`src/rtl/uart_rx_fifo_pkg.sv`:
```
// Shared types and constants for the UART receiver and its receive buffer.
package uart_rx_fifo_pkg;

  localparam int unsigned FifoDepth = 4;
  localparam int unsigned DataWidth = 8;

  typedef enum logic [1:0] {
    StIdle,
    StStart,
    StData,
    StStop
  } rx_state_e;

endpackage

```
`src/rtl/uart_rx_fifo_rx_fifo.sv`:
```
// First-word-fall-through receive buffer with wrap-around pointers and an occupancy count.
// A push into a full buffer is dropped unless a pop frees the head in the same cycle.
module rx_fifo
  import uart_rx_fifo_pkg::*;
#(
  parameter int unsigned Depth = FifoDepth
) (
  input  logic                 clk_i,
  input  logic                 rst_i,
  input  logic                 push_i,
  input  logic [DataWidth-1:0] data_i,
  input  logic                 pop_i,
  output logic [DataWidth-1:0] data_o,
  output logic                 valid_o,
  output logic                 overflow_o
);

  localparam int unsigned PtrW = (Depth > 1) ? $clog2(Depth) : 1;
  localparam int unsigned CntW = $clog2(Depth + 1);

  logic [DataWidth-1:0] mem_q [Depth];
  logic [PtrW-1:0]      wr_ptr_q, rd_ptr_q;
  logic [CntW-1:0]      count_q, count_d;
  logic                 empty, full, do_push, do_pop;

  function automatic logic [PtrW-1:0] ptr_inc(input logic [PtrW-1:0] p);
    return (p == PtrW'(Depth - 1)) ? '0 : p + PtrW'(1);
  endfunction

  assign empty   = (count_q == '0);
  assign full    = (count_q == CntW'(Depth));
  assign do_pop  = pop_i && !empty;
  // A simultaneous pop makes room, so a full buffer still accepts the push.
  assign do_push = push_i && (!full || do_pop);

  assign overflow_o = push_i && !do_push;
  assign valid_o    = !empty;
  assign data_o     = empty ? '0 : mem_q[rd_ptr_q];

  always_comb begin
    count_d = count_q;
    if (do_push && !do_pop) begin
      count_d = count_q + CntW'(1);
    end else if (do_pop && !do_push) begin
      count_d = count_q - CntW'(1);
    end
  end

  always_ff @(posedge clk_i) begin
    if (rst_i) begin
      wr_ptr_q <= '0;
      rd_ptr_q <= '0;
      count_q  <= '0;
    end else begin
      if (do_push) wr_ptr_q <= ptr_inc(wr_ptr_q);
      if (do_pop)  rd_ptr_q <= ptr_inc(rd_ptr_q);
      count_q <= count_d;
    end
  end

  always_ff @(posedge clk_i) begin
    if (do_push) mem_q[wr_ptr_q] <= data_i;
  end

endmodule

```
`src/rtl/uart_rx_fifo.sv`:
```
// 8N1 UART receiver feeding a receive buffer with sticky overrun / framing-error flags.
// Define UART_RX_FIFO_EN for a 4-entry FIFO; otherwise a single holding register is used.
module uart_rx_fifo
  import uart_rx_fifo_pkg::*;
#(
  parameter int unsigned CLK_FREQ_HZ = 10000000,
  parameter int unsigned BAUD_RATE   = 115200
) (
  input  logic                 clk,
  input  logic                 reset,
  input  logic                 rxd,
  input  logic                 rd_en,
  input  logic                 err_clr,
  output logic [DataWidth-1:0] rd_data,
  output logic                 rx_valid,
  output logic                 overrun,
  output logic                 frame_err
);

  localparam int unsigned CLKS_PER_BIT = CLK_FREQ_HZ / BAUD_RATE;
  localparam int unsigned CntW         = (CLKS_PER_BIT > 1) ? $clog2(CLKS_PER_BIT) : 1;
  localparam int unsigned IdxW         = $clog2(DataWidth);
  localparam logic [CntW-1:0] HalfCnt  = CntW'(CLKS_PER_BIT / 2 - 1);
  localparam logic [CntW-1:0] FullCnt  = CntW'(CLKS_PER_BIT - 1);

`ifdef UART_RX_FIFO_EN
  localparam int unsigned BufDepth = FifoDepth;
`else
  localparam int unsigned BufDepth = 1;
`endif

  logic [1:0]           sync_q;
  logic                 rxd_s;
  rx_state_e            state_q;
  logic [CntW-1:0]      cnt_q;
  logic [IdxW-1:0]      bit_idx_q;
  logic [DataWidth-1:0] shift_q;
  logic                 stop_tick, push, frame_evt, fifo_overflow;

  always_ff @(posedge clk) begin
    if (reset) sync_q <= 2'b11;
    else       sync_q <= {sync_q[0], rxd};
  end

  assign rxd_s = sync_q[1];

  // Stop-bit sample cycle: the byte is pushed (or rejected) at the end of this cycle.
  assign stop_tick = (state_q == StStop) && (cnt_q == FullCnt);
  assign push      = stop_tick && rxd_s;
  assign frame_evt = stop_tick && !rxd_s;

  always_ff @(posedge clk) begin
    if (reset) begin
      state_q   <= StIdle;
      cnt_q     <= '0;
      bit_idx_q <= '0;
      shift_q   <= '0;
    end else begin
      case (state_q)
        StIdle: begin
          cnt_q <= '0;
          if (!rxd_s) state_q <= StStart;
        end
        StStart: begin
          if (cnt_q == HalfCnt) begin
            cnt_q     <= '0;
            bit_idx_q <= '0;
            state_q   <= rxd_s ? StIdle : StData;
          end else begin
            cnt_q <= cnt_q + CntW'(1);
          end
        end
        StData: begin
          if (cnt_q == FullCnt) begin
            cnt_q   <= '0;
            shift_q <= {rxd_s, shift_q[DataWidth-1:1]};
            if (bit_idx_q == IdxW'(DataWidth - 1)) state_q <= StStop;
            else bit_idx_q <= bit_idx_q + IdxW'(1);
          end else begin
            cnt_q <= cnt_q + CntW'(1);
          end
        end
        StStop: begin
          if (cnt_q == FullCnt) begin
            cnt_q   <= '0;
            state_q <= StIdle;
          end else begin
            cnt_q <= cnt_q + CntW'(1);
          end
        end
        default: state_q <= StIdle;
      endcase
    end
  end

  // A set event takes priority over a coincident clear.
  always_ff @(posedge clk) begin
    if (reset) begin
      overrun   <= 1'b0;
      frame_err <= 1'b0;
    end else begin
      if (fifo_overflow) overrun <= 1'b1;
      else if (err_clr)  overrun <= 1'b0;
      if (frame_evt)     frame_err <= 1'b1;
      else if (err_clr)  frame_err <= 1'b0;
    end
  end

  rx_fifo #(
    .Depth(BufDepth)
  ) u_rx_fifo (
    .clk_i     (clk),
    .rst_i     (reset),
    .push_i    (push),
    .data_i    (shift_q),
    .pop_i     (rd_en),
    .data_o    (rd_data),
    .valid_o   (rx_valid),
    .overflow_o(fifo_overflow)
  );

endmodule
```
`config.mk`:
```
export PLATFORM = asap7
export DESIGN_NAME = uart_rx_fifo
export DESIGN_NICKNAME = d
export VERILOG_FILES = /design/src/rtl/uart_rx_fifo_pkg.sv /design/src/rtl/uart_rx_fifo_rx_fifo.sv /design/src/rtl/uart_rx_fifo.sv
export SDC_FILE = /design/constraint.sdc
export NUM_CORES = 1
export LEC_CHECK = 0
export BUFFER_PORTS_ARGS = -buffer_cell BUFx2_ASAP7_75t_R
export CORE_ASPECT_RATIO = 1.25
export CORE_MARGIN = 1.5
export CORE_UTILIZATION = 40
export CORNER = BC
export DETAILED_ROUTE_END_ITERATION = 12
export PLACE_DENSITY = 0.7
export SYNTH_ARGS = -nofsm -noshare
export SYNTH_HDL_FRONTEND = slang
export SYNTH_SLANG_ARGS = --single-unit
export TNS_END_PERCENT = 10
```
`constraint.sdc`:
```
# times in ps, capacitances in fF
create_clock -name clk -period 320 [get_ports clk]
set_input_delay 0 -clock clk [delete_from_list [all_inputs] [get_ports clk]]
set_output_delay 0 -clock clk [all_outputs]
set_load 2 [all_outputs]
```
# [Yosys cells after proc, flatten, opt, wreduce, memory -nomap -nowiden]
# Memory sizes are Yosys's and may differ from the RTL's.
# Index checks and enable logic that the tools add are counted.
[op_classes] add_sub_neg=4 eq_ne=12 n_mux=22 reduce_logical=22
[op_table] op="$pmux 7 s3" count=1
[op_table] op="$mux 7" count=2
[op_table] op="$mux 2" count=6
[op_table] op="$ne 2x2->1 const B" count=5
[op_table] op="$mux 3" count=3
[op_table] op="$logic_and 1x1->1" count=8
[op_table] op="$mux 8" count=1
[op_table] op="$pmux 2 s4" count=1
[op_table] op="$reduce_bool 2->1" count=4
[op_table] op="$add 7x1->7 const B" count=1
[op_table] op="$eq 7x6->1 const B" count=1
[op_table] op="$eq 7x7->1 const B" count=1
[op_table] op="$mux 1" count=7
[op_table] op="$pmux 3 s2" count=1
[op_table] op="$reduce_and 5->1" count=1
[op_table] op="$eq 2x2->1 const B" count=2
[op_table] op="$logic_not 1->1" count=4
[op_table] op="$reduce_and 4->1" count=1
[op_table] op="$add 3x1->3 const B" count=1
[op_table] op="$eq 3x3->1 const B" count=1
[op_table] op="$eq 2x1->1 const B" count=1
[op_table] op="$logic_not 2->1" count=1
[op_table] op="$ne 2x1->1 const B" count=1
[op_table] op="$reduce_and 2->1" count=1
[op_table] op="other kinds (4)" count=4
[totals] regBits=25 ram_bits=8 memories=1
[mem_list] memory="u_rx_fifo.mem_q" words=1 word_bits=8 rd=1 rd_clocked_by_memory_dff=0 write_ports=1 line_no="uart_rx_fifo_rx_fifo.sv:21" rtl="logic [DataWidth-1:0] mem_q [Depth];"

# [Longest topological paths before layout]
# Gate-level depths: netlist of run 1.
[depth] ltp_word=8 mapped_depth=7 ltp_nobuf=5

# [By module]
# From an unflattened synthesis of run 1, not the netlist that was laid out.
[hier_totals] hier_cells=178 area_unflattened_um2=23.780
[modules_own_cells] mod="uart_rx_fifo" instances=1 cells_each=127 area_each_um2=17.190
[modules_own_cells] mod="rx_fifo" instances=1 cells_each=51 area_each_um2=6.590

# [Worst setup path before layout of run 1]
# OpenSTA, ideal clock, no wires.
[synth_path] path_kind="flip-flop to flip-flop" from="reg cnt_q[4]" to="mem u_rx_fifo.mem_q[0][0]" setup_time_ps=15.2 arrival_ps=160.2 required_ps=304.8 path_slack_ps=144.6 path_stages_with_launch=7 n_path_buf=1 synth_period_minus_slack_ps=175.4 cell_sequence="DFFHQNx1 -> INVx2 -> AND4x2 -> NAND2x1 -> OR5x1 -> BUFx6f -> AOI21x1"
[synth_via] elab_chain_len=6
[synth_lines] item="start, declared" line_no="uart_rx_fifo.sv:35" rtl="logic [CntW-1:0] cnt_q;"
[synth_lines] item="start signal, assigned" line_no="uart_rx_fifo.sv:70" rtl="cnt_q <= cnt_q + CntW'(1);"
[synth_lines] item="start signal, assigned" line_no="uart_rx_fifo.sv:80" rtl="cnt_q <= cnt_q + CntW'(1);"
[synth_lines] item="start signal, assigned" line_no="uart_rx_fifo.sv:88" rtl="cnt_q <= cnt_q + CntW'(1);"
[synth_lines] item="$eq 7x7->1" line_no="uart_rx_fifo.sv:48" rtl="assign stop_tick = (state_q == StStop) && (cnt_q == FullCnt);"
[synth_lines] item="$logic_and 1x1->1" line_no="uart_rx_fifo.sv:48"
[synth_lines] item="$logic_and 1x1->1" line_no="uart_rx_fifo.sv:49" rtl="assign push = stop_tick && rxd_s;"
[synth_lines] item="$logic_and 1x1->1" line_no="uart_rx_fifo_rx_fifo.sv:34" rtl="assign do_push = push_i && (!full || do_pop);"
[synth_lines] item="$mux 1" line_no="uart_rx_fifo_rx_fifo.sv:62" rtl="if (do_push) mem_q[wr_ptr_q] <= data_i;"
[synth_lines] item="$mux 1 (implied by the code)" line_no="uart_rx_fifo_rx_fifo.sv:62"
[synth_lines] item="end, declared" line_no="uart_rx_fifo_rx_fifo.sv:21"
# No other way between the ends.

# [Worst setup path in the final report of run 1]
[layout_path] from="reg cnt_q[4]" to="mem u_rx_fifo.mem_q[0][2]"
# The elaborated chain is that of the path after synthesis.

==> flow_summary.json, run 1 <==
{
  "syn2layout_area_growth_pct": 17.1,
  "nets": 192,
  "core_um2": 52.9,
  "first_pass_iters": 2,
  "report.final.setup_viol": 0,
  "fin_crit_sh": 0.613,
  "drv_slew": 0,
  "power.switching_w": 0.0000577,
  "avgRoutedWirePerCell_um": 1.33,
  "cts_num_sinks": 33,
  "wl_um": 331,
  "run_status": "finished, final reports clean",
  "vias": 1368,
  "m4_usage": 0.0120,
  "multi_input_area_um2": 10.5,
  "worstSetupStartpointType": "flip-flop",
  "port_buffers": 15,
  "maxCapViolations": 0,
  "holdPathStages": 5,
  "clk_pin_slew_ps": 24,
  "syn-num-nets": 168,
  "final_cell_mix": "33 x DFFHQNx1, 30 x BUFx2, 19 x INVx1, 16 x AND2x2, 13 x NAND2x1",
  "finalHoldViolCount": 0,
  "worst_pin_slew_ps": 72.6,
  "hold_end": "frame_err",
  "avgSynthCellArea_um2": 0.133,
  "cp-end-kind": "flip-flop",
  "insertion_delay_ps": 38,
  "required_ps": 346,
  "clock-skew-final_ps": 3.14,
  "fillerInstances": 271,
  "fmax_mhz": 5100,
  "cts_buffers": 5,
  "seq_power_share": 0.549,
  "reg2reg_depth": 5,
  "hold_path.class": "input port to flip-flop",
  "m3_usage": 0.0932,
  "p_clk_frac": 0.420,
  "p_leak_nw": 15.9,
  "intPower_w": 0.000226,
  "rsz0062_at_grt": "false",
  "netlist_instances": 163,
  "place_congestion": 0.483,
  "ant_nets": 0,
  "r2r-end": "u_rx_fifo.mem_q[0][2]",
  "powerDensity_nw_per_um2": 11200,
  "vias_per_cell": 5.52,
  "tns_ps": 0,
  "grtUsageTotal": 0.0411,
  "dpl.cell_count": 231,
  "grtUsagem2": 0.0772,
  "min-delay-start": "err_clr",
  "cts_max_level": 2,
  "antenna_cells": 0,
  "regArea_um2": 9.62,
  "cts_tree": "done",
  "grt_pass1_vias": 1377,
  "dieArea_um2": 108,
  "drt-initial-drc-count": 33,
  "switching_share": 0.203,
  "grt_max_degree": 15,
  "grt_pass1_wl_um": 572,
  "r2r_start": "cnt_q[4]",
  "ys_top_cells_by_area": "DFFHQNx1 44%, AND2x2 6.5%, NAND2x1 5.2%",
  "ys_ff_latch": 33,
  "ctsRootBufferMaster": "BUFx2",
  "synthesis.area_um2": 21.7,
  "grt.overflow.total": 0,
  "chipHeight_um": 11.2,
  "ys_types": 27,
  "post-route-min-period_ps": 196,
  "layout-drive-gt1-share": 0.399,
  "reg2reg_slack_ps": 124,
  "irDropWorstVdd_mv": 2.16,
  "slew_headroom": 0.773,
  "p_comb_frac": 0.031,
  "busiest_layer": "M3",
  "arrival_ps": 222,
  "final_cells": 248,
  "critPathKind": "flip-flop to flip-flop",
  "yosysTopAreaCell": "DFFHQNx1",
  "ioPinCount": 16,
  "clockBufferDepth": 2,
  "drcViolationCount": 0,
  "final_common_cell": "DFFHQNx1",
  "initial_utilization": 0.409,
  "synth-seq-area-share": 0.444,
  "post-dp-hpwl_um": 256,
  "ys_warn_count": 1,
  "die_w_um": 9.58,
  "crit_fanout": 8,
  "synth_top_area_share": 0.444,
  "num_rows": 30
}
==> critical path, cell delays in order, from the launching register on <==
cell	delay, ps
DFFHQNx1	50
INVx2	11
AND4x2	36
NAND2x1	11
OR5x1	58
AOI21x1	15
==> worst max path at each step <==
stage | from | endpoint | slack (ps) | cells past startpoint
2_1_floorplan | cnt_q[4] | u_rx_fifo.mem_q[0][0] | 145 | 6
3_3_place_gp | cnt_q[4] | u_rx_fifo.mem_q[0][0] | 131 | 5
3_5_place_dp | cnt_q[4] | u_rx_fifo.mem_q[0][2] | 128 | 5
4_1_cts | cnt_q[4] | u_rx_fifo.mem_q[0][2] | 123 | 5
5_1_grt | cnt_q[4] | u_rx_fifo.mem_q[0][2] | 119 | 5
6_report | cnt_q[4] | u_rx_fifo.mem_q[0][2] | 124 | 5
==> through the flow <==
step | setup WS (ps) | hold WS (ps) | util | power (W) | area (um^2)
after CTS | 123 | 3.81 | 0.479 | 0.000285 | 25.4
after global routing | 119 | 4.83 | 0.479 | 0.000290 | 25.4
after floorplan | 145 | 4.55 | - | 0.000167 | 21.7
final | 124 | 4.54 | 0.479 | 0.000284 | 25.4
after global placement | 131 | 16.0 | 0.450 | 0.000169 | 23.8
after detailed placement | 128 | 16.3 | 0.450 | 0.000169 | 23.8
==> Yosys cell counts <==
cell	instances
OA211x2	9
OAI21x1	3
AO21x2	1
NAND3x1	1
DFFHQNx1	33
XOR2x2	1
AOI211x1	3
OR5x1	1
XNOR2x2	2
OR3x1	6
AND3x1	8
AND4x2	3
BUFx3	3
OA21x2	5
BUFx2	2
AOI21x1	9
INVx2	1
BUFx6f	2
AND2x2	16
AO21x1	3
OR2x2	4
NOR2x1	12
INVx1	19
AO32x1	1
NAND2x1	13
AND3x2	1
AND5x1	1
==> logic make-up (layout without fill, tap and decap cells) <==
logic type	Yosys count	in the layout	share of synthesized area
compound gates	34	34	0.183
flops	33	33	0.444
simple gates	66	66	0.277
xor+xnor	3	3	0.0222
buf+inv	27	52	0.0734
==> what timing repair did <==
action,CTS,global route
setup buffers,0,0
hold endpoints to repair,9,0
gates resized for setup,0,0
hold buffers,9,0
setup endpoints to repair,0,0
==> power groups by stage <==
stage | Clock [W] | Combinational, W | Sequential [W]
6_report | 0.000119 | 0.00000870 | 0.000156
5_1_grt | 0.000125 | 0.00000907 | 0.000156
4_1_cts | 0.000120 | 0.00000865 | 0.000156
3_5_place_dp | 0 | 0.00000623 | 0.000162
3_3_place_gp | 0 | 0.00000616 | 0.000162
2_1_floorplan | 0 | 0.00000494 | 0.000162
==> state kept, by name (all words and copies together) (netlist names) <==
| register | flops |
|---|---|
| u_rx_fifo.count_q | 1 |
| overrun | 1 |
| u_rx_fifo.mem_q | 8 |
| bit_idx_q | 3 |
| cnt_q | 7 |
| sync_q | 2 |
| state_q | 2 |
| shift_q | 8 |
| frame_err | 1 |
==> routing by layer <==
| metal | routed length [um] | up-vias |
|---|---|---|
| M6 | 0 | 0 |
| M3 | 183 | 43 |
| M4 | 14 | 14 |
| M7 | 0 | - |
| M2 | 123 | 726 |
| M5 | 10 | 0 |
| M1 | - | 585 |
==> final cells by class <==
type	count	share of cell area
Multi-Input combinational cell	103	0.412
Sequential cell	33	0.379
Timing Repair Buffer	24	0.0690
Tap cell	60	0.0690
Clock buffer	8	0.0356
Inverter	20	0.0351
(Power assumes the default switching activity.)
==> run 2, diff against run 1 <==
PLACE_DENSITY = 0.73   (was 0.7)
clock period = 170 ps   (was 320 ps; I/O delays follow)
==> flow_summary.json, run 2 (synthesis gave the netlist of run 1 again) <==
{
  "run_status": "finished, final reports clean",
  "grtUsagem2": 0.0944,
  "grt.overflow.total": 0,
  "grt_max_degree": 14,
  "dieArea_um2": 108,
  "critPathMaxStageDelay_ps": 42,
  "clockBufferDepth": 2,
  "cts_num_sinks": 33,
  "vias_per_cell": 5.30,
  "nets": 207,
  "hold_path.class": "input port to flip-flop",
  "fillerInstances": 267,
  "m4_usage": 0.0116,
  "arrival_ps": 200,
  "stdcell_area_um2": 27.3,
  "avgRoutedWirePerCell_um": 1.22,
  "syn2layout_area_growth_pct": 25.9,
  "cts_max_level": 2,
  "required_ps": 200,
  "initial_utilization": 0.409,
  "grt_pass1_vias": 1297,
  "drt-initial-drc-count": 42,
  "dpl_cell_area_um2": 25.2,
  "fin_total_pwr_w": 0.000614,
  "die_w_um": 9.58,
  "fin_crit_sh": 1.00,
  "worstSetupStartpointType": "flip-flop",
  "regArea_um2": 9.62,
  "cp-end-kind": "flip-flop",
  "multi_input_area_um2": 10.6,
  "drv_slew": 0,
  "chipHeight_um": 11.2,
  "rsz0062_at_grt": "true",
  "ctsRootBufferMaster": "BUFx2",
  "maxCapViolations": 0,
  "grt_pass1_wl_um": 556,
  "finalHoldViolCount": 0,
  "drcViolationCount": 0,
  "core_um2": 52.9,
  "post-dp-hpwl_um": 239,
  "ioPinCount": 16,
  "critPathKind": "flip-flop to flip-flop",
  "report.final.setup_viol": 0,
  "irDropWorstVdd_mv": 6.62,
  "m3_usage": 0.0746,
  "grtUsageTotal": 0.0400,
  "cts_buffers": 5,
  "worst_pin_slew_ps": 70.8,
  "ant_nets": 0,
  "reg_top3": "shift_q: 8 flops, u_rx_fifo.mem_q: 8 flops, cnt_q: 7 flops",
  "antenna_cells": 0,
  "layout-drive-gt1-share": 0.448,
  "vias": 1393,
  "num_rows": 30,
  "first_pass_iters": 3,
  "cp_cell_sequence": "INVx1 > AND4x2 > NAND2x1 > OR5x1 > BUFx6f > AOI21x1",
  "fmax_mhz": 5880,
  "slew_headroom": 0.779,
  "wl_um": 321,
  "powerDensity_nw_per_um2": 22500,
  "hold_slack_ps": 5.00,
  "slowest_stage": "DFFHQNx1",
  "p_leak_nw": 18.8,
  "clock-skew-final_ps": 3.01,
  "place_congestion": 0.486,
  "crit_fanout": 8,
  "busiest_layer": "M2",
  "clk_pin_slew_ps": 23,
  "final_cell_mix": "33 x DFFHQNx1, 29 x BUFx2, 19 x INVx1, 16 x AND2x2",
  "cts_tree": "done",
  "post-route-min-period_ps": 170,
  "port_buffers": 15,
  "final_common_cell": "DFFHQNx1",
  "insertion_delay_ps": 38
}
-- run 2: path summary, 6_finish.rpt --
kind / from / endpoint / slack, ps / cells past startpoint
setup / recovery: cnt_q[6] / u_rx_fifo.mem_q[0][0] / 0.003 / 6
hold / removal: err_clr / overrun / 5 / 5
setup reg to reg: cnt_q[6] / u_rx_fifo.mem_q[0][0] / 0.003 / 6
hold reg to reg: sync_q[0] / sync_q[1] / 32 / 1
-- run 2: per-layer routing --
metal | share of wire | wire (um)
M5 | 0.019 | 6
M7 | 0 | 0
M6 | 0 | 0
M4 | 0.056 | 18
M2 | 0.46 | 147
M3 | 0.46 | 148
-- run 2: cell type report --
class / instances / share of cell area
Multi-Input combinational cell: 103 / 0.387
Sequential cell: 33 / 0.353
Timing Repair Buffer: 39 / 0.117
Tap cell: 60 / 0.0641
Clock buffer: 8 / 0.0465
Inverter: 20 / 0.0326
-- run 2: what timing repair did --
action / in CTS / in global routing
hold buffers: 9 / 0
gates resized for setup: 0 / 2
hold endpoints to repair: 9 / 0
pin swaps: 0 / 1
endpoints found under the setup margin: 9 / 14
setup buffers: 1 / 0
-- run 2: critical path: cells and delay by family (launching register included) --
| family | cells | cell delay [ps] |
|---|---|---|
| buf+inv | 2 | 29 |
| flops | 1 | 42 |
| simple gates | 3 | 77 |
| compound gates | 1 | 10 |
-- run 2: metrics by stage --
step	cells	setup WS (ps)	util	setup TNS, ps
floorplan	163	-0.784	-	-6.27
global placement	245	0.301	0.475	0
detailed placement	245	-0.776	0.475	-3.55
CTS	263	0.731	0.513	0
global route	263	-4.59	0.515	-27.0
finish	263	0.00336	0.515	0
-- run 2: where the power goes --
part	internal [W]	switching, W
clock network	0.000197	0.000106
logic	0.00000995	0.00000822
registers	0.000292	0.00000154
